===== src/rtl/hazard_ctrl_pkg.sv =====
// Shared CPU types for the pipeline sequencer: hazard FSM states, register-select type,
// and the width of the optional performance counters.
package hazard_ctrl_pkg;

  localparam int unsigned REG_W      = 5;
  localparam int unsigned PERF_CNT_W = 32;

  typedef logic [REG_W-1:0] regbits_t;

  typedef enum logic [1:0] {
    RUN      = 2'd0,
    MEM_WAIT = 2'd1,
    HALTED   = 2'd2
  } hz_state_t;

endpackage


===== src/rtl/hazard_detect.sv =====
// Load-use comparator: flags an EX-stage load whose destination feeds an ID-stage source.
// Purely combinational so forwarding logic can reuse it.
module hazard_detect
  import hazard_ctrl_pkg::*;
#(
  parameter int unsigned REGW = REG_W
) (
  input  logic            ex_dREN,
  input  logic [REGW-1:0] ex_rd,
  input  logic [REGW-1:0] id_rs,
  input  logic [REGW-1:0] id_rt,
  output logic            lu_hazard
);

  // Register 0 is hard-wired zero, so a load targeting it never creates a dependency.
  always_comb begin
    lu_hazard = ex_dREN && (ex_rd != '0) && ((ex_rd == id_rs) || (ex_rd == id_rt));
  end

endmodule


===== src/rtl/hazard_ctrl.sv =====
// Pipeline sequencer: per-latch enable/flush and PC enable from memory waits, load-use,
// redirect and halt. Define HAZARD_PERF_EN to build the stall/flush/wait counters.
module hazard_ctrl
  import hazard_ctrl_pkg::*;
#(
  parameter int unsigned REGW = REG_W,
  parameter int unsigned CNTW = PERF_CNT_W
) (
  input  logic            CLK,
  input  logic            nRST,
  input  logic            ihit,
  input  logic            dhit,
  input  logic            mem_dREN,
  input  logic            mem_dWEN,
  input  logic            mem_halt,
  input  logic            ex_dREN,
  input  logic [REGW-1:0] ex_rd,
  input  logic [REGW-1:0] id_rs,
  input  logic [REGW-1:0] id_rt,
  input  logic            ex_redirect,
  output logic            pc_en,
  output logic            en_ifid,
  output logic            en_idex,
  output logic            en_exmem,
  output logic            en_memwb,
  output logic            flush_ifid,
  output logic            flush_idex,
  output logic            flush_exmem,
  output logic            halt,
  output logic [CNTW-1:0] stall_cnt,
  output logic [CNTW-1:0] flush_cnt,
  output logic [CNTW-1:0] wait_cnt
);

  hz_state_t state;
  logic      memop;
  logic      adv;
  logic      lu_hazard;
  logic      lu_bubble;
  logic      redirect;

  hazard_detect #(.REGW(REGW)) u_detect (
    .ex_dREN   (ex_dREN),
    .ex_rd     (ex_rd),
    .id_rs     (id_rs),
    .id_rt     (id_rt),
    .lu_hazard (lu_hazard)
  );

  always_comb begin
    memop = mem_dREN | mem_dWEN;
    unique case (state)
      RUN:      adv = memop ? dhit : ihit;
      MEM_WAIT: adv = dhit;
      default:  adv = 1'b0;
    endcase

    pc_en       = adv;
    en_ifid     = adv;
    en_idex     = adv;
    en_exmem    = adv;
    en_memwb    = adv;
    flush_ifid  = 1'b0;
    flush_idex  = 1'b0;
    flush_exmem = 1'b0;
    lu_bubble   = 1'b0;
    redirect    = 1'b0;

    // Redirect squashes the stalled ID instruction, so it outranks load-use; load-use must
    // hold IF/ID, so it outranks the fetch-retry bubble.
    if (adv) begin
      if (ex_redirect) begin
        flush_ifid = 1'b1;
        flush_idex = 1'b1;
        redirect   = 1'b1;
      end else if (lu_hazard) begin
        pc_en      = 1'b0;
        en_ifid    = 1'b0;
        flush_idex = 1'b1;
        lu_bubble  = 1'b1;
      end else if (memop && !ihit) begin
        flush_ifid = 1'b1;
        pc_en      = 1'b0;
      end
      if (mem_halt) flush_exmem = 1'b1;
    end
  end

  always_ff @(posedge CLK or negedge nRST) begin
    if (!nRST) begin
      state <= RUN;
      halt  <= 1'b0;
    end else begin
      unique case (state)
        RUN: begin
          if (adv && mem_halt) begin
            state <= HALTED;
            halt  <= 1'b1;
          end else if (memop && !dhit) begin
            state <= MEM_WAIT;
          end
        end
        MEM_WAIT: begin
          if (adv && mem_halt) begin
            state <= HALTED;
            halt  <= 1'b1;
          end else if (dhit) begin
            state <= RUN;
          end
        end
        default: state <= HALTED;
      endcase
    end
  end

`ifdef HAZARD_PERF_EN
  always_ff @(posedge CLK or negedge nRST) begin
    if (!nRST) begin
      stall_cnt <= '0;
      flush_cnt <= '0;
      wait_cnt  <= '0;
    end else if (state != HALTED) begin
      if ((!adv || lu_bubble) && (stall_cnt != '1)) stall_cnt <= stall_cnt + 1'b1;
      if (redirect && (flush_cnt != '1))            flush_cnt <= flush_cnt + 1'b1;
      if ((state == MEM_WAIT) && (wait_cnt != '1))  wait_cnt  <= wait_cnt + 1'b1;
    end
  end
`else
  assign stall_cnt = '0;
  assign flush_cnt = '0;
  assign wait_cnt  = '0;
`endif

endmodule


===== config.mk =====
export PLATFORM = asap7
export DESIGN_NAME = hazard_ctrl
export DESIGN_NICKNAME = d
export VERILOG_FILES = /design/src/rtl/hazard_ctrl_pkg.sv /design/src/rtl/hazard_detect.sv /design/src/rtl/hazard_ctrl.sv
export SDC_FILE = /design/constraint.sdc
export NUM_CORES = 1
export LEC_CHECK = 0
export ABC_AREA = 1
export BUFFER_PORTS_ARGS = -buffer_cell BUFx3_ASAP7_75t_R
export CORE_AREA = 1 1 7.6 7.8
export CORNER = BC
export DETAILED_ROUTE_END_ITERATION = 10
export DIE_AREA = 0 0 8.6 8.8
export PLACE_DENSITY = 0.79
export SYNTH_ARGS = -nofsm -noshare
export SYNTH_HDL_FRONTEND = slang
export SYNTH_SLANG_ARGS = --single-unit

===== constraint.sdc =====
# times in ps, capacitances in fF
create_clock -name CLK -period 130 [get_ports CLK]
set_input_delay 13 -clock CLK [delete_from_list [all_inputs] [get_ports CLK]]
set_output_delay 13 -clock CLK [all_outputs]
set_load 3 [all_outputs]

==> out/qor.txt, run 1 <==
Run status: complete, but fails checks
Violated checks: negative setup slack
# H-tree levels: 1
Xor/xnor share of the synthesized area: 0.122
Final min period: 174 ps
Register area share after synthesis: 0.0869
Crit path from: state[0]
PnR worst setup slack: -43.5 ps
Worst EP arrival: 161 ps
Max Transition Viols Final: 0
Peak VDD IR: 1.41 mV
Vias in the first global route: 1039
Synthesized instance count: 144
Placed wire-length estimate: 276 µm
Worst min path class: input pin to async pin
Total core area: 42.3 µm²
Synth cell types: 22
Worst Max-Slew Pin Slew: 27.7 ps
IO Port Bufs: 32
GP Congestion: 0.485
Die width: 8.60 µm
Antenna Nets Post-Route: 0
Pin count of the biggest net entering global routing: 6
Footprint of the multi-input gates: 4.33 µm²
Worst Path Required: 117 ps
Initial Util: 0.309
Endpoints failing hold: 0
GRT Util Overall: 0.0452
Pwr per Cell Area: 14500 nW/µm²
Die Area: 75.7 µm²
Share of layout cells above drive strength 1: 0.356
Drt drc: 0
Largest area contributor in the netlist: BUFx2
Max-cap violation count: 0
Max Clock Skew: 0.895 ps
Synth warn: 1
Crit path to: flush_ifid
Startpoint Class: register
Crit Path Class: register to output port
TritonCTS buffer count: 3
M2 Routed Length: 76 µm
DR iter-0 viols: 9
First-pass GRT wire length: 433 µm
Leak: 7.72 nW
Commonest cells after routing, fill and taps aside: 96 x TIELOx1, 40 x BUFx3, 9 x XNOR2x2
Synth top area cells: BUFx2 55%, XNOR2x2 11%, DFFASRHQNx1 8.7%
# clock sinks: 3
Fill count: 247
Via-to-Cell Ratio: 3.84
RSZ-0062 raised after global routing: yes
R2R Setup Slk: -23 ps
DIE HEIGHT: 8.80 µm
Post-synthesis simple-gate area fraction: 0.157
Syn Area/Cell: 0.0909 µm²
Site Rows: 24
M3 WL post-DR: 117 µm
Largest family of logic cells by synthesized area: buffers and inverters
Num ports: 129
Fin Hold WS: 2.93 ps
Pwr Total: 0.224 mW
CTS tree: built
#FFs+latches synth: 3
Worst slew margin: 0.914
Final nets: 213
Max FO, Critical Path: 5
Clock root buffer: BUFx2
Mapped Area: 13.1 µm²
Routed WL: 287 µm
Vias: 906
Worst reg2reg path startpoint: state[0]
Tcrit/Tclk final: 1.33
Share of the synthesized area in the top cell type: 0.546
Worst reg2reg endpoint: state[0]
Insertion delay to the later sink of the worst-skew pair: 25 ps
Commonest non-fill, non-tap cell in the layout: TIELOx1
Worst-path clk slew: 7 ps
Routed WL per cell: 1.22 µm
Final setup fails: 11
FMAX: 5760 MHz
Compound-Gate Fraction of Synth Area: 0.0501
Crit end category: output port
Antenna diodes: 0
Max Root-Sink Buffers: 2
Total grt overflow: 0
Adder-Cell Fraction of Synth Area: 0
Cells on worst reg2reg path: 7
Register area: 1.14 µm²
DR pass1 iterations: 2
DR WL M4: 43 µm
Layout area overhead: 17.7%
## kinds of logic after synthesis
family | Yosys count
XOR/XNOR | 10
buffers and inverters | 105
flip-flops | 3
AND/OR/NAND/NOR | 18
other | 2
AO/OA/AOI/OAI | 6
## worst min path at each step
stage	from	end	slack, ps
detailed placement	nRST	halt	6
CTS	nRST	halt	2
global placement	nRST	halt	6
finish	nRST	halt	3
floorplan	nRST	halt	-4
global route	nRST	state[1]	2
## repair_timing
action / in CTS / in global routing
hold buffers: 2 / 0
setup buffers: 0 / 1
gates resized for setup: 1 / 0
gates cloned: 0 / 0
endpoints found under the hold margin: 3 / 0
pin swaps: 0 / 1
endpoints found under the setup margin: 11 / 11
## worst max-delay path, cell delays in order (launching register included)
cell and delay [ps]:
DFFASRHQNx1 41, INVx1 7, OR4x2 27, AND3x2 19
OAI21x1 13, NOR2x1 10, BUFx3 16
## state kept, by name, summed over array words and instances (netlist names)
| register | flops |
|---|---|
| halt | 1 |
| state | 2 |
## power breakdown
part	internal [mW]	total [mW]	switching [mW]	leakage, nW
logic	0.0446	0.139	0.0939	7.19
registers	0.0263	0.0263	0	0.360
clock network	0.0401	0.0586	0.0185	0.174
## layout make-up
cell class	count	area share
Timing Repair Buffer	42	0.237
Inverter	6	0.0180
Clock buffer	4	0.0189
Sequential cell	3	0.0738
Tap cell	48	0.0908
Multi-Input combinational cell	34	0.281
Tie cell	99	0.281
## synth_stat cells, drive strengths merged
| cell | count |
|---|---|
| OR3 | 1 |
| TIELO | 1 |
| NOR2 | 5 |
| OR2 | 1 |
| NAND3 | 1 |
| BUF | 99 |
| OAI21 | 2 |
| NAND2 | 6 |
| NOR3 | 2 |
| INV | 6 |
| DFFASRHQN | 3 |
| TIEHI | 1 |
| XOR2 | 1 |
| OR4 | 1 |
| OA21 | 2 |
| AND3 | 1 |
| XNOR2 | 9 |
| AOI21 | 1 |
| AO21 | 1 |
## through the flow
step	worst slack, ps	setup TNS [ps]	std cells	utilization	area, µm²
after CTS	-44.5	-325	235	0.362	15.3
after global placement	-21.9	-167	229	0.351	14.9
after floorplan	-13.7	-60.8	241	-	17.4
after global routing	-51.5	-416	236	0.364	15.4
after detailed placement	-25.0	-193	229	0.351	14.9
final	-43.5	-344	236	0.364	15.4
## per-layer routing
layer  part of all wire  GRT usage
M2                 0.26     0.0679
M3                 0.41     0.0827
M4                 0.15     0.0359
M5                 0.17     0.0397
M6                    0          0
M7                    0          0
Power figures use the tool's default switching activity.
==> run 2, diff against run 1 <==
Settings changed: MAX_ROUTING_LAYER from default to M5.
==> run 2 against run 1 <==
- the run still ends with negative setup slack unresolved
- core utilization stayed put
- via count up 3.9%
- combinational power about the same
- die area did not move
- design area stayed put
- hold slack got worse by 0.13 ps
- count of clock-buffer cells in the layout unchanged
- clock power about the same
- critical path depth did not move
- largest power group unchanged
- highest routed layer unchanged
==> out/qor.txt, run 2 (synthesis gave the netlist of run 1 again) <==
Commonest cells after routing, fill and taps aside: 96 x TIELOx1, 40 x BUFx3, 9 x XNOR2x2
Layout area overhead: 17.7%
GRT Util Overall: 0.0588
Tcrit/Tclk final: 1.33
Insertion delay to the later sink of the worst-skew pair: 25 ps
PnR worst setup slack: -43.3 ps
GP Congestion: 0.527
Pin count of the biggest net entering global routing: 6
Worst slew margin: 0.915
Violated checks: negative setup slack
Final core utilization: 0.364
Die width: 8.60 µm
Max FO, Critical Path: 5
Final nets: 213
DR pass1 iterations: 1
CTS tree: built
Fill count: 238
Run status: complete, but fails checks
Largest register FFs: 2
Clock root buffer: BUFx2
Worst Path Required: 117 ps
DIE HEIGHT: 8.80 µm
Via-to-Cell Ratio: 3.99
Placed Cells: 229
Worst EP arrival: 160 ps
Routed WL per cell: 1.22 µm
Final setup fails: 11
IO Port Bufs: 32
Total grt overflow: 0
Worst min path class: input pin to async pin
Worst Max-Slew Pin Slew: 27.4 ps
DR iter-0 viols: 0
Peak VDD IR: 1.41 mV
Total core area: 42.3 µm²
Die Area: 75.7 µm²
Max Transition Viols Final: 0
RSZ-0062 raised after global routing: yes
Final min period: 173 ps
Top reg by flops: state
Crit end category: output port
Num ports: 129
First-pass GRT wire length: 429 µm
Endpoints failing hold: 0
Antenna diodes: 0
Pwr per Cell Area: 14500 nW/µm²
Antenna Nets Post-Route: 0
Crit Path Class: register to output port
Largest registers: state x2, halt x1
# H-tree levels: 1
Initial Util: 0.309
Site Rows: 24
TritonCTS buffer count: 3
Commonest non-fill, non-tap cell in the layout: TIELOx1
Vias: 941
Worst-path clk slew: 7 ps
Delay of the slowest cell on the worst path: 41 ps
Cells along the critical path: INVx1 -> OR4x2 -> AND3x2 -> OAI21x1 -> NOR2x1 -> BUFx3
Drt drc: 0
Vias in the first global route: 1038
Max Root-Sink Buffers: 2
Max Clock Skew: 0.928 ps
Non-Filler Instances: 236
FMAX: 5770 MHz
R2R Setup Slk: -22 ps
# clock sinks: 3
Leak: 7.72 nW
Routed WL: 289 µm
Placed wire-length estimate: 275 µm
Startpoint Class: register
Max-cap violation count: 0
Final setup TNS: -343 ps
Share of layout cells above drive strength 1: 0.356
Slowest CP cell: DFFASRHQNx1
[run 2: timing repair]
action / CTS / global route
gates resized for setup: 1 / 0
hold buffers: 2 / 0
endpoints found under the setup margin: 11 / 11
hold endpoints to repair: 3 / 0
pin swaps: 1 / 0
setup buffers: 1 / 0
[run 2: per-layer routing]
metal	wire length [µm]	GRT usage	vias up	share of wire
M1	-	-	326	-
M2	85	0.0779	392	0.29
M3	112	0.0793	143	0.39
M6	0	-	0	0
M4	35	0.0247	80	0.12
M5	56	0.0443	0	0.19
M7	0	-	-	0
[run 2: where the power goes]
| part | internal [mW] | switching, mW |
|---|---|---|
| Sequential | 0.0263 | 0 |
| Combinational | 0.0446 | 0.0942 |
| Clock | 0.0401 | 0.0185 |
| Total | 0.111 | 0.113 |
[run 2: cell type report]
cell class                 instances  area, µm²  area share
inverter                           6      0.277      0.0180
multi-input combinational         34       4.33       0.281
sequential                         3       1.14      0.0738
tap                               48       1.40      0.0908
timing repair buffer              42       3.65       0.237
tie                               99       4.33       0.281
clock buffer                       4      0.292      0.0189
[run 2: worst max-delay path, delay by kind of cell, from the launching register on]
family,cells,cell delay [ps]
buffers and inverters,2,23
and+or+nand+nor,3,56
AOI/OAI and AO/OA,1,13
DFF,1,41
[run 2: per-stage QoR]
step | total power, mW | setup slack [ps] | hold WS (ps) | cell area (µm²)
2_1_floorplan | 0.192 | -13.7 | -3.90 | 17.4
6_report | 0.224 | -43.3 | 2.80 | 15.4
4_1_cts | 0.221 | -43.7 | 2.01 | 15.4
3_3_place_gp | 0.160 | -21.9 | 6.08 | 14.9
3_5_place_dp | 0.161 | -24.7 | 6.13 | 14.9
5_1_grt | 0.233 | -49.8 | 2.31 | 15.4
[run 2: worst paths after layout]
kind                                from          to  cells after the start
max in group asynchronous           nRST    state[1]                      3
worst max-delay path            state[0]  flush_ifid                      6
worst min-delay path                nRST        halt                      3
worst min register to register      halt        halt                      1
worst max register to register  state[0]    state[0]                      7
min in group CLK                mem_halt    state[1]                      4
==> run 3, diff against run 2 <==
Settings changed: CAP_MARGIN from default to 40, SKIP_CTS_REPAIR_TIMING from default to 1.
==> run 3 against run 2 <==
- critical path depth is the same
- first-iteration DRC count unchanged
- sequential power hardly changed
- non-clock buffer count is the same
- clock power hardly changed
- setup slack about the same
- largest power group unchanged
- die area unchanged
- highest routed layer unchanged
- the flow still finishes with violations (negative setup slack)
- flip-flop and latch count stayed put
- via count grew 0.74%
- global-route usage down 0.14 points
- register-to-register slack is essentially flat
==> out/qor.txt, run 3 (synthesis gave the netlist of run 1 again) <==
Run status: complete, but fails checks
Violated checks: negative setup slack
Die width: 8.60 µm
Slowest CP cell: DFFASRHQNx1
Largest register FFs: 2
Num ports: 129
Max FO, Critical Path: 5
Pwr Total: 0.224 mW
Peak VDD IR: 1.41 mV
Antenna diodes: 0
Worst-path clk slew: 7 ps
RSZ-0062 raised after global routing: yes
Site Rows: 24
# clock sinks: 3
Routed WL per cell: 1.23 µm
Commonest cells after routing, fill and taps aside: 96 x TIELOx1, 40 x BUFx3, 9 x XNOR2x2
Tcrit/Tclk final: 1.33
Footprint of the multi-input gates: 4.33 µm²
Final min period: 173 ps
Final nets: 213
Vias in the first global route: 1017
Drt drc: 0
Max-cap violation count: 0
Final core utilization: 0.364
Worst EP arrival: 160 ps
DIE HEIGHT: 8.80 µm
Top reg by flops: state
Final setup fails: 11
M2 Routed Length: 87 µm
Layout area overhead: 17.7%
Endpoints failing hold: 0
Crit end category: output port
Worst Path Required: 117 ps
Pin count of the biggest net entering global routing: 6
Commonest non-fill, non-tap cell in the layout: TIELOx1
Worst Max-Slew Pin Slew: 27.4 ps
FMAX: 5770 MHz
Max Root-Sink Buffers: 2
R2R Setup Slk: -22 ps
DR WL M4: 34 µm
Insertion delay to the later sink of the worst-skew pair: 25 ps
Worst min path class: input pin to async pin
Design area: 15.4 µm²
PnR worst setup slack: -43.3 ps
Fin Hold WS: 2.79 ps
Via-to-Cell Ratio: 4.02
TritonCTS buffer count: 3
# H-tree levels: 1
Delay of the slowest cell on the worst path: 41 ps
Startpoint Class: register
Max Transition Viols Final: 0
Routed WL: 290 µm
Clock root buffer: BUFx2
Antenna Nets Post-Route: 0
Cells along the critical path: INVx1 -> OR4x2 -> AND3x2 -> OAI21x1 -> NOR2x1 -> BUFx3
Die Area: 75.7 µm²
Fill count: 240
Placed wire-length estimate: 275 µm
Total core area: 42.3 µm²
GP Congestion: 0.527
GRT Util Overall: 0.0574
Worst slew margin: 0.915
Total grt overflow: 0
First-pass GRT wire length: 418 µm
M3 WL post-DR: 112 µm
Crit Path Class: register to output port
Leak: 7.72 nW
Largest registers: state x2, halt x1
Pwr per Cell Area: 14500 nW/µm²
Max Clock Skew: 0.925 ps
Placed inst area: 14.9 µm²
Vias: 948
Register area: 1.14 µm²
DR iter-0 viols: 0
Share of layout cells above drive strength 1: 0.356
Initial Util: 0.309
DR pass1 iterations: 1
CTS tree: built
IO Port Bufs: 32
[run 3: power breakdown]
part           leakage, nW  internal, mW  switching, mW  total (mW)
Sequential           0.360        0.0263              0      0.0263
Clock                0.174        0.0401         0.0185      0.0586
Combinational         7.19        0.0446         0.0942       0.139
Total                 7.72         0.111          0.113       0.224
[run 3: routing by layer]
metal  vias up  global-route usage  share of wire
M1         326                   -              -
M2         399              0.0779           0.30
M3         143              0.0764           0.39
M4          80              0.0225           0.12
M5           0              0.0443           0.19
M6           0                   -              0
M7           -                   -              0
[run 3: worst paths after layout]
| kind | start | endpoint | cells past startpoint |
|---|---|---|---|
| max in group asynchronous | nRST | state[1] | 3 |
| worst max register to register | state[0] | state[0] | 7 |
| worst max-delay path | state[0] | flush_ifid | 6 |
| worst min register to register | halt | halt | 1 |
| min in group CLK | mem_halt | state[1] | 4 |
| worst min-delay path | nRST | halt | 3 |
[run 3: cell type report]
cell class,count,share of cell area
multi-input combinational,34,0.281
clock buffer,4,0.0189
tie,99,0.281
timing repair buffer,42,0.237
tap,48,0.0908
sequential,3,0.0738
inverter,6,0.0180
[run 3: metrics by stage]
stage          setup slack (ps)  instances  TNS [ps]
3_5_place_dp              -24.7        229      -194
3_3_place_gp              -21.9        229      -167
2_1_floorplan             -13.7        241     -60.8
4_1_cts                   -52.7        233      -421
5_1_grt                   -49.8        236      -407
6_report                  -43.3        236      -344
[run 3: critical path, delay by kind of cell, from the launching register on]
family          cells  cell delay, ps
compound gates      1              13
flops               1              41
simple gates        3              56
buf+inv             2              23
